**src/rtl/conv_pkg.sv**
```systemverilog
// Shared types and default widths for the ID1000500A convolution engine.
package conv_pkg;

   localparam int DEF_DATA_W = 32;  // X, Y, Z word width
   localparam int DEF_AXY_W  = 5;   // X/Y address width, also width of the sample counts
   localparam int DEF_AZ_W   = 6;   // Z address width

   typedef enum logic [2:0] {
      IDLE,
      SETUP,
      READ,
      MAC,
      WRITE,
      DONE
   } state_e;

endpackage

```
**src/rtl/conv_mac.sv**
```systemverilog
// Multiply-accumulate register: acc <= acc + a*b, everything modulo 2^DATA_W.
module conv_mac
   import conv_pkg::*;
#(
   parameter int DATA_W = DEF_DATA_W
) (
   input  logic              clk,
   input  logic              rst_a,
   input  logic              clr,
   input  logic              en,
   input  logic [DATA_W-1:0] a,
   input  logic [DATA_W-1:0] b,
   output logic [DATA_W-1:0] acc
);

   // Only the low DATA_W bits of the product are kept, so overflow wraps.
   logic [DATA_W-1:0] prod;
   assign prod = a * b;

   // Accumulator: clear at the start of each output word, add one term per MAC cycle.
   // NOTE: sequential state uses non-blocking (<=) so every register samples pre-edge values.
   always_ff @(posedge clk or negedge rst_a) begin
      if (!rst_a) begin
         acc <= '0;
      end else if (clr) begin
         acc <= '0;
      end else if (en) begin
         acc <= acc + prod;
      end
   end

endmodule

```
**src/rtl/id1000500a_conv_core.sv**
```systemverilog
// Convolution core: Z[k] = sum_i X[i]*Y[k-i], read from two synchronous ROM-style
// memories (1-cycle read latency) and written word by word into the Z memory.
module id1000500a_conv_core
   import conv_pkg::*;
#(
   parameter int DATA_W = DEF_DATA_W,
   parameter int AXY_W  = DEF_AXY_W,
   parameter int AZ_W   = DEF_AZ_W
) (
   input  logic              clk,
   input  logic              rst_a,
   input  logic              start,
   input  logic [AXY_W-1:0]  size_x,
   input  logic [AXY_W-1:0]  size_y,
   output logic [AXY_W-1:0]  x_addr,
   input  logic [DATA_W-1:0] x_data,
   output logic [AXY_W-1:0]  y_addr,
   input  logic [DATA_W-1:0] y_data,
   output logic [AZ_W-1:0]   z_addr,
   output logic [DATA_W-1:0] z_data,
   output logic              z_we,
   output logic              busy,
   output logic              done
);

   state_e            state, state_nxt;
   logic [AXY_W-1:0]  sx_q, sy_q;      // sizes latched on start
   logic [AZ_W-1:0]   k_q;             // output index
   logic [AXY_W-1:0]  i_q, i_hi_q;     // current term and last term for this k
   logic [AZ_W-1:0]   sy_m1, k_last;
   logic [AXY_W-1:0]  i_lo, i_hi;
   logic              last_term, last_k;
   logic [DATA_W-1:0] acc;

   // Valid i range for the current k: max(0, k-sy+1) .. min(k, sx-1).
   assign sy_m1     = AZ_W'(sy_q) - AZ_W'(1);
   assign k_last    = AZ_W'(sx_q) + sy_m1 - AZ_W'(1);
   assign i_lo      = (k_q > sy_m1) ? AXY_W'(k_q - sy_m1) : '0;
   assign i_hi      = (k_q < AZ_W'(sx_q)) ? AXY_W'(k_q) : sx_q - AXY_W'(1);
   assign last_term = (i_q == i_hi_q);
   assign last_k    = (k_q == k_last);

   // State register.
   always_ff @(posedge clk or negedge rst_a) begin
      if (!rst_a) begin
         state <= IDLE;
      end else begin
         state <= state_nxt;
      end
   end

   // Next-state logic; a start outside IDLE is ignored.
   // NOTE: state_nxt gets a default before the case so no path leaves it unassigned (no latch).
   always_comb begin
      state_nxt = state;
      case (state)
         IDLE:    if (start) state_nxt = (size_x == '0 || size_y == '0) ? DONE : SETUP;
         SETUP:   state_nxt = READ;
         READ:    state_nxt = MAC;
         MAC:     state_nxt = last_term ? WRITE : READ;
         WRITE:   state_nxt = last_k ? DONE : SETUP;
         DONE:    state_nxt = IDLE;
         default: state_nxt = IDLE;
      endcase
   end

   // Sizes, counters and read addresses. Addresses are registered so they are
   // already valid during READ and simply hold their value everywhere else.
   always_ff @(posedge clk or negedge rst_a) begin
      if (!rst_a) begin
         sx_q   <= '0;
         sy_q   <= '0;
         k_q    <= '0;
         i_q    <= '0;
         i_hi_q <= '0;
         x_addr <= '0;
         y_addr <= '0;
      end else begin
         case (state)
            IDLE: begin
               if (start) begin
                  sx_q <= size_x;
                  sy_q <= size_y;
                  k_q  <= '0;
               end
            end
            SETUP: begin
               i_q    <= i_lo;
               i_hi_q <= i_hi;
               x_addr <= i_lo;
               y_addr <= AXY_W'(k_q - AZ_W'(i_lo));
            end
            MAC: begin
               i_q <= i_q + AXY_W'(1);
               // Next term: i rises by one, so k-i falls by one.
               if (!last_term) begin
                  x_addr <= i_q + AXY_W'(1);
                  y_addr <= y_addr - AXY_W'(1);
               end
            end
            WRITE: begin
               k_q <= k_q + AZ_W'(1);
            end
            default: ;
         endcase
      end
   end

   conv_mac #(
      .DATA_W (DATA_W)
   ) u_mac (
      .clk   (clk),
      .rst_a (rst_a),
      .clr   (state == SETUP),
      .en    (state == MAC),
      .a     (x_data),
      .b     (y_data),
      .acc   (acc)
   );

   // Z port is driven only while writing; zero otherwise.
   assign z_we   = (state == WRITE);
   assign z_addr = z_we ? k_q : '0;
   assign z_data = z_we ? acc : '0;
   assign busy   = (state != IDLE);
   assign done   = (state == DONE);

endmodule

```
**config.mk**
```make
export PLATFORM = asap7
export DESIGN_NAME = id1000500a_conv_core
export DESIGN_NICKNAME = d
export VERILOG_FILES = /design/src/rtl/conv_pkg.sv /design/src/rtl/conv_mac.sv /design/src/rtl/id1000500a_conv_core.sv
export SDC_FILE = /design/constraint.sdc
export NUM_CORES = 1
export LEC_CHECK = 0
export BUFFER_PORTS_ARGS = -buffer_cell BUFx3_ASAP7_75t_R
export CAP_MARGIN = 20
export CORE_MARGIN = 3
export CORE_UTILIZATION = 43
export CORNER = BC
export CTS_BUF_LIST = BUFx2_ASAP7_75t_R
export DETAILED_ROUTE_END_ITERATION = 8
export GPL_TIMING_DRIVEN = 1
export PLACE_DENSITY = 0.59
export SYNTH_ARGS = -nofsm -noshare
export SYNTH_HDL_FRONTEND = slang
export SYNTH_SLANG_ARGS = --single-unit
export TNS_END_PERCENT = 1
```
**constraint.sdc**
```tcl
# times in ps, capacitances in fF
create_clock -name clk -period 980 [get_ports clk]
set_input_delay 98 -clock clk [delete_from_list [all_inputs] [get_ports clk]]
set_output_delay 98 -clock clk [all_outputs]
set_load 2 [all_outputs]
```
# --- Word level (Yosys, flattened, before mapping) ---
# Cells that the tools add are included.
totals:
  latch_bits: 0
  ramBits: 0
  word_cells: 59
  in_bits: 77
  output_inout_bits: 51
  reg_bits: 71
  n_memories: 0
  rom_bits: 0
op_classes:
  order_cmp: 2
  n_shift: 0
  eq_ne: 9
  add_sub_neg: 10
  n_mux: 18
  multipliers: 1
  reduce_logical: 10
  bitwise: 0
  n_div: 0
ops:
  columns: ["cell", "count"]
  rows:
  - ["32-bit 2-to-1 mux", 3]
  - ["32-bit adder", 1]
  - ["32-bit by 32-bit multiplier with 32-bit output", 1]
  - ["5-bit one-hot mux with 2 select lines", 3]
  - ["5-bit 2-to-1 mux", 4]
  - ["3-bit one-hot mux with 5 select lines", 1]
  - ["3-bit 2-to-1 mux", 4]
  - ["6-bit 2-to-1 mux", 2]
  - ["6-bit one-hot mux with 2 select lines", 1]
  - ["5-bit zero test", 2]
  - ["5-bit by 1-bit subtractor with 5-bit output (second input constant)", 2]
  - ["5-bit subtractor", 2]
  - ["5-bit by 6-bit adder with 6-bit output", 1]
  - ["6-bit by 1-bit adder with 6-bit output (second input constant)", 1]
  - ["3-bit by 2-bit == test with 1-bit output (second input constant)", 2]
  - ["3-bit == test (second input constant)", 2]
  - ["6-bit == test", 1]
  - ["6-bit greater-than comparator", 1]
  - ["6-bit by 5-bit < comparator with 1-bit output", 1]
  - ["2-bit AND reduction", 3]
  - ["5-bit by 1-bit subtractor with 6-bit output (second input constant)", 1]
  - ["6-bit by 1-bit subtractor with 6-bit output (second input constant)", 1]
  - ["5-bit by 1-bit adder with 5-bit output (second input constant)", 1]
  - ["5-bit == test", 1]
  - ["other kinds (6)", 8]

# --- Longest topological paths before layout ---
# Gate-level depths: netlist (run 1).
logic_depth:
  depth_word: 6
  ltp_mapped: 29
  mapped_depth_nobuf: 26

# --- By module ---
# From an unflattened synthesis (run 1), not the netlist that was laid out.
hier_totals:
  cells_unflattened: 2590
  area_unflattened_um2: 293.845
modules_own_cells:
  columns: ["module", "n_inst", "cells_each", "area_per_inst_um2", "seq_area_each_um2"]
  rows:
  - ["conv_mac", 1, 2222, 246.227, 12.131]
  - ["id1000500a_conv_core", 1, 368, 47.618, 14.784]

# --- Worst setup path before layout (run 1) ---
# Ideal clock, no wire load.
synth_path:
  path_kind: "input to register"
  from: "in y_data[1]"
  to: "reg u_mac.acc[26]"
  arrival_ps: 732.3
  path_slack_ps: 232.1
  cell_stages: 27
  required_ps: 964.4
  path_buffers: 2
  setup_time_ps: 15.6
  cell_sequence: "BUFx2 BUFx2 NAND2x1 FAx1 INVx1 FAx1 FAx1 INVx1 FAx1 INVx1 FAx1 INVx1 FAx1 INVx1 FAx1 INVx1 FAx1 XOR2x2 NAND2x1 OA21x2 MAJx2 MAJx2 INVx1 NAND2x1 OA211x2 XOR2x2 OAI22x1"
synth_via:
  elab_chain_len: 4
synth_lines:
  columns: ["element", "line_no", "text"]
  rows:
  - ["from (decl)", "id1000500a_conv_core.sv:18", "input logic [DATA_W-1:0] y_data,"]
  - ["32-bit by 32-bit multiplier with 32-bit output", "conv_mac.sv:18", "assign prod = a * b;"]
  - ["32-bit adder", "conv_mac.sv:28", "acc <= acc + prod;"]
  - ["32-bit 2-to-1 mux", "conv_mac.sv:27", "end else if (en) begin"]
  - ["32-bit 2-to-1 mux", "conv_mac.sv:25", "end else if (clr) begin"]
  - ["to (signal assigned)", "conv_mac.sv:28", null]
  - ["to (decl)", "conv_mac.sv:13", "output logic [DATA_W-1:0] acc"]
# No other way between the ends. The select of a mux whose other input is x is not followed.
# A chain may end at the register's enable or synchronous reset.

# --- Worst setup path after layout (run 1) ---
layout_path:
  from: "in y_data[0]"
  to: "reg u_mac.acc[26]"
# The elaborated chain is that of the path after synthesis.

==> results of run 1 <==
==> registers in the layout (all words and copies together) (netlist names) <==
name / cells
y_addr: 5
i_hi_q: 5
k_q: 6
state: 3
u_mac.acc: 32
i_q: 5
x_addr: 5
sy_q: 5
sx_q: 5
==> cell usage after synthesis (3+ instances only) <==
| cell type | count |
|---|---|
| AND2x2 | 512 |
| AND3x1 | 40 |
| AND4x1 | 5 |
| AO21x1 | 61 |
| AO221x1 | 6 |
| AO22x1 | 8 |
| AO32x1 | 8 |
| AOI211x1 | 3 |
| AOI21x1 | 10 |
| BUFx2 | 124 |
| DFFASRHQNx1 | 71 |
| FAx1 | 436 |
| INVx1 | 629 |
| MAJx2 | 48 |
| NAND2x1 | 140 |
| NAND3x1 | 3 |
| NOR2x1 | 82 |
| OA211x2 | 10 |
| OA21x2 | 31 |
| OAI21x1 | 16 |
| OAI22x1 | 25 |
| OR2x2 | 41 |
| OR3x1 | 24 |
| OR4x1 | 5 |
| OR5x1 | 3 |
| XNOR2x1 | 3 |
| XNOR2x2 | 159 |
| XOR2x2 | 89 |
==> layout make-up <==
cell class | count | area (µm²) | area share
clock inverter | 7 | 0.569 | 0.00184
sequential | 71 | 26.9 | 0.0869
clock buffer | 9 | 0.656 | 0.00212
tie | 71 | 3.11 | 0.0100
multi-input combinational | 1779 | 232 | 0.750
timing repair buffer | 129 | 11.5 | 0.0372
inverter | 629 | 27.5 | 0.0888
tap | 241 | 7.03 | 0.0227
==> how the worst min path moves through the flow <==
stage	depth (start not counted)	to	slack, ps	start
floorplan	1	i_hi_q[2]	38	i_hi_q[2]
global placement	1	i_hi_q[2]	40	i_hi_q[2]
detailed placement	1	i_hi_q[2]	40	i_hi_q[2]
CTS	1	i_hi_q[2]	40	i_hi_q[2]
global route	1	i_hi_q[2]	42	i_hi_q[2]
finish	1	i_hi_q[2]	41	i_hi_q[2]
==> logic make-up (layout without fill, tap and decap cells) <==
family | Yosys count | after routing | synth area share
AND/OR/NAND/NOR | 858 | 858 | 0.255
buffers and inverters | 754 | 774 | 0.124
adder cells (fa/ha/maj) | 484 | 484 | 0.322
XOR/XNOR | 253 | 253 | 0.137
AO/OA/AOI/OAI | 184 | 184 | 0.0705
flip-flops | 71 | 71 | 0.0909
other | 1 | 71 | 0.000148
==> per-stage QoR <==
stage | hold WS, ps | std cells | worst slack [ps] | util | cell area [µm²]
5_1_grt | 41.9 | 2936 | 202 | 0.456 | 310
3_3_place_gp | 39.5 | 2919 | 184 | 0.454 | 308
4_1_cts | 40.4 | 2935 | 232 | 0.456 | 309
2_1_floorplan | 38.0 | 2675 | 232 | - | 299
6_report | 40.6 | 2936 | 219 | 0.456 | 310
3_5_place_dp | 39.7 | 2919 | 180 | 0.454 | 308
==> critical path, stage by stage <==
cell	delay (ps)
BUFx3	27
NAND2x1	35
FAx1	40
INVx1	14
FAx1	49
FAx1	38
INVx1	15
FAx1	31
INVx1	14
FAx1	31
INVx1	14
FAx1	31
INVx1	15
FAx1	30
INVx1	15
FAx1	69
XOR2x2	38
NAND2x1	13
OA21x2	22
MAJx2	21
MAJx2	20
INVx1	8
NAND2x1	6
OA211x2	31
XOR2x2	22
OAI22x1	10
==> per-layer routing <==
metal | wire length [µm] | up-vias | global-route usage
M1 | - | 6705 | -
M2 | 2510 | 12200 | 0.190
M3 | 3960 | 1121 | 0.193
M4 | 670 | 122 | 0.0152
M5 | 269 | 0 | 0.0199
M6 | 0 | 0 | 0
M7 | 0 | - | 0
==> out/results.ini, run 1 <==
[outcome]
status=finished, final reports clean

[floorplanning]
num_rows=96
core_area_um2=679
io_pins=128
initial_core_util=0.436
die_w_um=32.2
dieArea_um2=1040
die_y_um=32.2

[routing]
dr.pass1.iters=4
dr.first_iter.drc_count=336
detail_route.vias_per_cell=6.85
vias=20100
drt_wl_total_um=7410
detail-route-antenna-nets=0
avgRoutedWirePerCell_um=2.52
drc=0

[final_layout]
fillerInstances=3751
layout_commonest_cell=INVx1
layout_common_cells=629 x INVx1, 512 x AND2x2, 436 x FAx1
nets=3203
syn_to_final_growth_pct=4.63
diodes=0
layout-drive-gt1-share=0.387

[grt]
grt_overflow_total=0
grt_pass1_vias=20300
grt_first_pass_wirelength_um=11500
track_usage=0.0870
grt_max_degree=72

[timing]
worst_pin_slew_ps=174
grt_setup_unrepaired=no
period_minus_slack_ps=761
fin_crit_sh=0.776
max_slew_margin=0.455
drv_slew=0
final-hold-violation-count=0
fin_tns_setup_ps=0
fmax_mhz=1310
finClkSkew_ps=5.50
setup_violations=0

[setup_path]
r2r_slack_ps=293
r2r-end=u_mac.acc[31]
r2r_start=u_mac.acc[9]
worst_setup_path_end_kind=flip-flop
path_class=in2reg
r2r_cells=22
worstSetupEndpoint=u_mac.acc[26]
startpoint=y_data[0]
required_ps=1013
start_kind=input port
arrival_ps=794
cp_max_fo=33

[synthesis]
async_flop_share=1.00
synth_top_area_share=0.301
syn_inst=2605
synth_top_flop_cell=DFFASRHQNx1
syn_area_per_cell_um2=0.114
ys_types=39
synth_area_um2=296
yosys_warnings=1
yosys-top-cells-area=FAx1 30%, AND2x2 15%, INVx1 9.3%
ys_seq_area_frac=0.0909
ys_ff_latch=71
synth_top_area_cell=FAx1

[cts]
path_clk_slew_ps=30
cts.sinks=71
cts_tree=done
numCtsBuffers=9
cts_setup_buffers=0
ctsHoldBuffers=0
cts_root_buf=BUFx2
htreeDepth=3
post_cts_resized=0
cts_buffer_depth=2
worstSkewPairLatency_ps=50

[flow_run]
maxCapViolCount=0

[placement]
gp_congestion=0.603
place_hpwl_um=6040
numPortBuffers=127

[worst_hold_path]
min_path_type=reg2reg

Power of run 1 is left out: the tool's default activity adds up to more than one toggle a clock period on the data nets, which glitch-free logic cannot reach.
==> inputs of run 2 (changes only) <==
--- a/config.mk
+++ b/config.mk
@@ -13,7 +13,7 @@
 export CTS_BUF_LIST = BUFx2_ASAP7_75t_R
 export DETAILED_ROUTE_END_ITERATION = 8
 export GPL_TIMING_DRIVEN = 1
-export PLACE_DENSITY = 0.59
+export PLACE_DENSITY = 0.61
 export SYNTH_ARGS = -nofsm -noshare
 export SYNTH_HDL_FRONTEND = slang
 export SYNTH_SLANG_ARGS = --single-unit
==> constraint.sdc (replaced) <==
# times in ps, capacitances in fF
create_clock -name clk -period 660 [get_ports clk]
set_input_delay 66 -clock clk [delete_from_list [all_inputs] [get_ports clk]]
set_output_delay 66 -clock clk [all_outputs]
set_load 2 [all_outputs]
==> out/results.ini, run 2 (synthesis results as in run 1) <==
[outcome]
status=complete, but fails checks
failed_checks=setup timing

[routing]
wl_m2_um=2450
detail_route.vias_per_cell=6.56
drt_wl_total_um=7720
avgRoutedWirePerCell_um=2.33
vias=21700
detail-route-antenna-nets=0
drc=0
dr.pass1.iters=4
dr.first_iter.drc_count=377
m3WireLength_um=4190
route.m4.wl_um=820

[cts]
numCtsBuffers=9
cts_root_buf=BUFx2
htreeDepth=3
path_clk_slew_ps=30
worstSkewPairLatency_ps=51
cts_tree=done
ctsHoldBuffers=0
cts.sinks=71
cts_buffer_depth=2

[floorplanning]
die_w_um=32.2
die_y_um=32.2
io_pins=128
num_rows=96
dieArea_um2=1040
core_area_um2=679
initial_core_util=0.436

[grt]
grt_pass1_vias=21700
grt_overflow_total=0
track_usage=0.0898
grt_max_degree=72
grt_first_pass_wirelength_um=11900

[placement]
dp.cells=3248
gp_congestion=0.621
place_ws_ps=-82.2
numPortBuffers=127
place_hpwl_um=6810

[timing]
drv_slew=0
finClkSkew_ps=5.52
worst_pin_slew_ps=158
fin_crit_sh=1.00
max_slew_margin=0.505
grt_setup_unrepaired=yes
setup_violations=4
fmax_mhz=1510
period_minus_slack_ps=663
fin_ws_ps=-2.95
final-hold-violation-count=0

[setup_path]
cp_max_fo=3
arrival_ps=696
r2r_cells=23
r2r_start=u_mac.acc[9]
r2r-end=u_mac.acc[25]
worst_setup_path_end_kind=flip-flop
startpoint=x_data[16]
start_kind=input port
required_ps=693
r2r_slack_ps=13
path_class=in2reg

[final_layout]
layout_common_cells=627 x INVx1, 497 x AND2x2, 436 x FAx1
layout_commonest_cell=INVx1
diodes=0
top_regs=u_mac.acc (32), k_q (6)
largest-register=u_mac.acc
multi_input_area_um2=234
fillerInstances=3606
fin_util=0.515
largest_reg_flops=32
syn_to_final_growth_pct=18.0
instances_no_fill=3307
layout-drive-gt1-share=0.465
nets=3574
seq_area_um2=26.9

[worst_hold_path]
min_path_type=in2async

[flow_run]
maxCapViolCount=0

-- run 2: worst max-delay path by stage --
stage	to	slack [ps]	cells after the start
after CTS	u_mac.acc[31]	-9	24
after detailed placement	u_mac.acc[31]	-82	22
after global placement	u_mac.acc[31]	-77	22
final	u_mac.acc[31]	-3	24
after global routing	u_mac.acc[30]	-27	29
after floorplan	u_mac.acc[31]	-29	22
-- run 2: final cells by class --
class,instances,share of cell area
Clock buffer,10,0.00209
Clock inverter,6,0.00129
Inverter,629,0.0789
Multi-Input combinational cell,1779,0.670
Sequential cell,71,0.0771
Tap cell,241,0.0201
Tie cell,71,0.00889
Timing Repair Buffer,500,0.141
-- run 2: timing repair --
action                                 4_1_cts  5_1_grt
endpoints found under the hold margin        0        0
setup buffers                               10       32
pin swaps                                   52      114
setup endpoints to repair                   10       17
gates resized for setup                     38       59
-- run 2: critical path: stages --
cell,delay (ps)
BUFx3,13
BUFx6f,14
NAND2x2,8
FAx1,46
FAx1,57
FAx1,50
FAx1,57
FAx1,43
BUFx3,20
INVx3,7
FAx1,32
INVx1,14
FAx1,29
INVx1,13
FAx1,20
XNOR2x2,30
XNOR2x2,21
XNOR2x2,25
XNOR2x2,22
XNOR2x2,26
XNOR2x2,21
XNOR2x2,21
XNOR2x2,25
OAI22x1,10
-- run 2: stage by stage --
stage	TNS, ps	cell area (µm²)	hold slack [ps]
2_1_floorplan	-231	302	38.0
3_3_place_gp	-963	339	39.5
3_5_place_dp	-981	339	40.7
4_1_cts	-21.2	343	22.1
5_1_grt	-185	349	12.0
6_report	-7.66	349	16.0
-- run 2: per-layer routing --
metal | share of wire | track usage | up-vias
M5 | 0.034 | 0.0177 | 0
M1 | - | - | 7445
M6 | 0 | 0 | 0
M4 | 0.11 | 0.0246 | 123
M3 | 0.54 | 0.203 | 1276
M7 | 0 | 0 | -
M2 | 0.32 | 0.186 | 12900
Power of run 2 is left out for the same reason.
==> inputs of run 3 (changes only) <==
--- a/config.mk
+++ b/config.mk
@@ -5,6 +5,7 @@
 export SDC_FILE = /design/constraint.sdc
 export NUM_CORES = 1
 export LEC_CHECK = 0
+export ABC_AREA = 1
 export BUFFER_PORTS_ARGS = -buffer_cell BUFx3_ASAP7_75t_R
 export CAP_MARGIN = 20
 export CORE_MARGIN = 3
==> out/results.ini, run 3 <==
[cts]
cts_root_buf=BUFx2
cts_buffer_depth=2
path_clk_slew_ps=32
numCtsBuffers=9
ctsHoldBuffers=0
cts_tree=done
worstSkewPairLatency_ps=50
cts.sinks=71
htreeDepth=3

[floorplanning]
num_rows=95
die_w_um=32.1
dieArea_um2=1030
die_y_um=32.1
io_pins=128
initial_core_util=0.439
core_area_um2=669

[final_layout]
nets=3446
diodes=0
syn_to_final_growth_pct=11.6
layout-drive-gt1-share=0.378
layout_commonest_cell=INVx1
largest-register=u_mac.acc
largest_reg_flops=32
top_regs=u_mac.acc (32), k_q (6)
layout_common_cells=692 x INVx1, 487 x AND2x2, 436 x FAx1

[synthesis]
synth_top_area_share=0.303
yosys.area_share.adder=0.306
synth_area_um2=294
synth_xor_area_frac=0.124
yosys_warnings=1
syn_area_per_cell_um2=0.111
yosysMostFrequentCell=INVx1
synth_top_flop_cell=DFFASRHQNx1
async_flop_share=1.00
ys_ff_latch=71
synth-compound-area-share=0.0876
ys_seq_area_frac=0.0916
synthSimpleGateAreaFrac=0.256
ys_types=38
yosys-top-cells-count=692 x INVx1, 492 x AND2x2, 436 x FAx1, 199 x XOR2x2, 160 x NAND2x1
synth_top_area_cell=FAx1
syn_inst=2642
yosys-top-cells-area=FAx1 30%, AND2x2 15%, XOR2x2 11%
synth_comb_area_leader=adder cells

[placement]
numPortBuffers=127
place_hpwl_um=6380
gp_congestion=0.595
place_ws_ps=-49.2

[setup_path]
path_class=in2reg
cp_max_fo=25
crit_buf_inv=9
cpMostUsedCell=FAx1
crit_family=adder cells
required_ps=693
start_kind=input port
r2r_slack_ps=27
slowest_delay_ps=45
arrival_ps=677
worst_setup_path_end_kind=flip-flop
cp_slowest_cell=FAx1

[grt]
grt_first_pass_wirelength_um=11400
grt_overflow_total=0
grt_pass1_vias=21100
track_usage=0.0856
grt_max_degree=72

[routing]
m3WireLength_um=3800
wl_m2_um=2470
detail-route-antenna-nets=0
avgRoutedWirePerCell_um=2.29
dr.first_iter.drc_count=446
drc=0
detail_route.vias_per_cell=6.57
vias=20900
drt_wl_total_um=7270
route.m4.wl_um=816
dr.pass1.iters=4

[timing]
max_slew_margin=0.513
grt_setup_unrepaired=yes
setup_violations=0
finClkSkew_ps=6.31
final-hold-violation-count=0
period_minus_slack_ps=644
fmax_mhz=1550
worst_pin_slew_ps=156
whs_ps=14.2
drv_slew=0
fin_ws_ps=16.1
fin_crit_sh=0.976

[worst_hold_path]
min_path_type=in2async

[outcome]
status=finished, final reports clean

[flow_run]
maxCapViolCount=0

==> run 3: layer usage <==
metal / part of all wire / up-vias / GRT usage
M1: - / 7164 / -
M2: 0.34 / 12400 / 0.188
M4: 0.11 / 108 / 0.0239
M5: 0.024 / 2 / 0.0137
M3: 0.52 / 1222 / 0.186
M6: 0 / 0 / 0
M7: 0 / - / 0
==> run 3: area by class of cell <==
class | count | area (µm²)
sequential | 71 | 26.9
clock inverter | 6 | 0.525
timing repair buffer | 332 | 31.4
clock buffer | 10 | 0.729
multi-input combinational | 1752 | 228
tie | 71 | 3.11
fill | 3707 | 341
tap | 238 | 6.94
inverter | 696 | 30.5
==> run 3: repair_timing <==
item	in CTS	in global routing
endpoints found under the setup margin	1	10
resized for setup	0	30
setup buffers	0	16
pin swaps	4	55
==> run 3: metrics by stage <==
step | TNS, ps | cell area [µm²] | util | instances
floorplan | -2.77 | 297 | - | 2712
global route | -9.12 | 328 | 0.490 | 3176
detailed placement | -422 | 324 | 0.484 | 3145
CTS | 0 | 325 | 0.486 | 3161
finish | 0 | 328 | 0.490 | 3176
global placement | -358 | 324 | 0.484 | 3145
==> run 3: kinds of logic (layout without fill, tap and decap cells) <==
| kind of cell | after synthesis | count (layout) |
|---|---|---|
| buffers and inverters | 818 | 1044 |
| adders and majority gates | 443 | 443 |
| DFF | 71 | 71 |
| AOI/OAI and AO/OA | 235 | 235 |
| other | 1 | 71 |
| xor gates and xnor gates | 226 | 226 |
| and+or+nand+nor | 848 | 848 |
==> run 3: path summary, 6_finish.rpt <==
check                                endpoint  cells past startpoint           from
worst max-delay path            u_mac.acc[31]                     25      y_data[8]
worst min-delay path                x_addr[1]                      1          rst_a
worst max register to register  u_mac.acc[31]                     22  u_mac.acc[25]
worst min register to register      y_addr[1]                      1      y_addr[1]
max in group asynchronous       u_mac.acc[10]                      2          rst_a
min in group clk                      sy_q[1]                      2      size_y[1]
Power of run 3 is left out for the same reason.
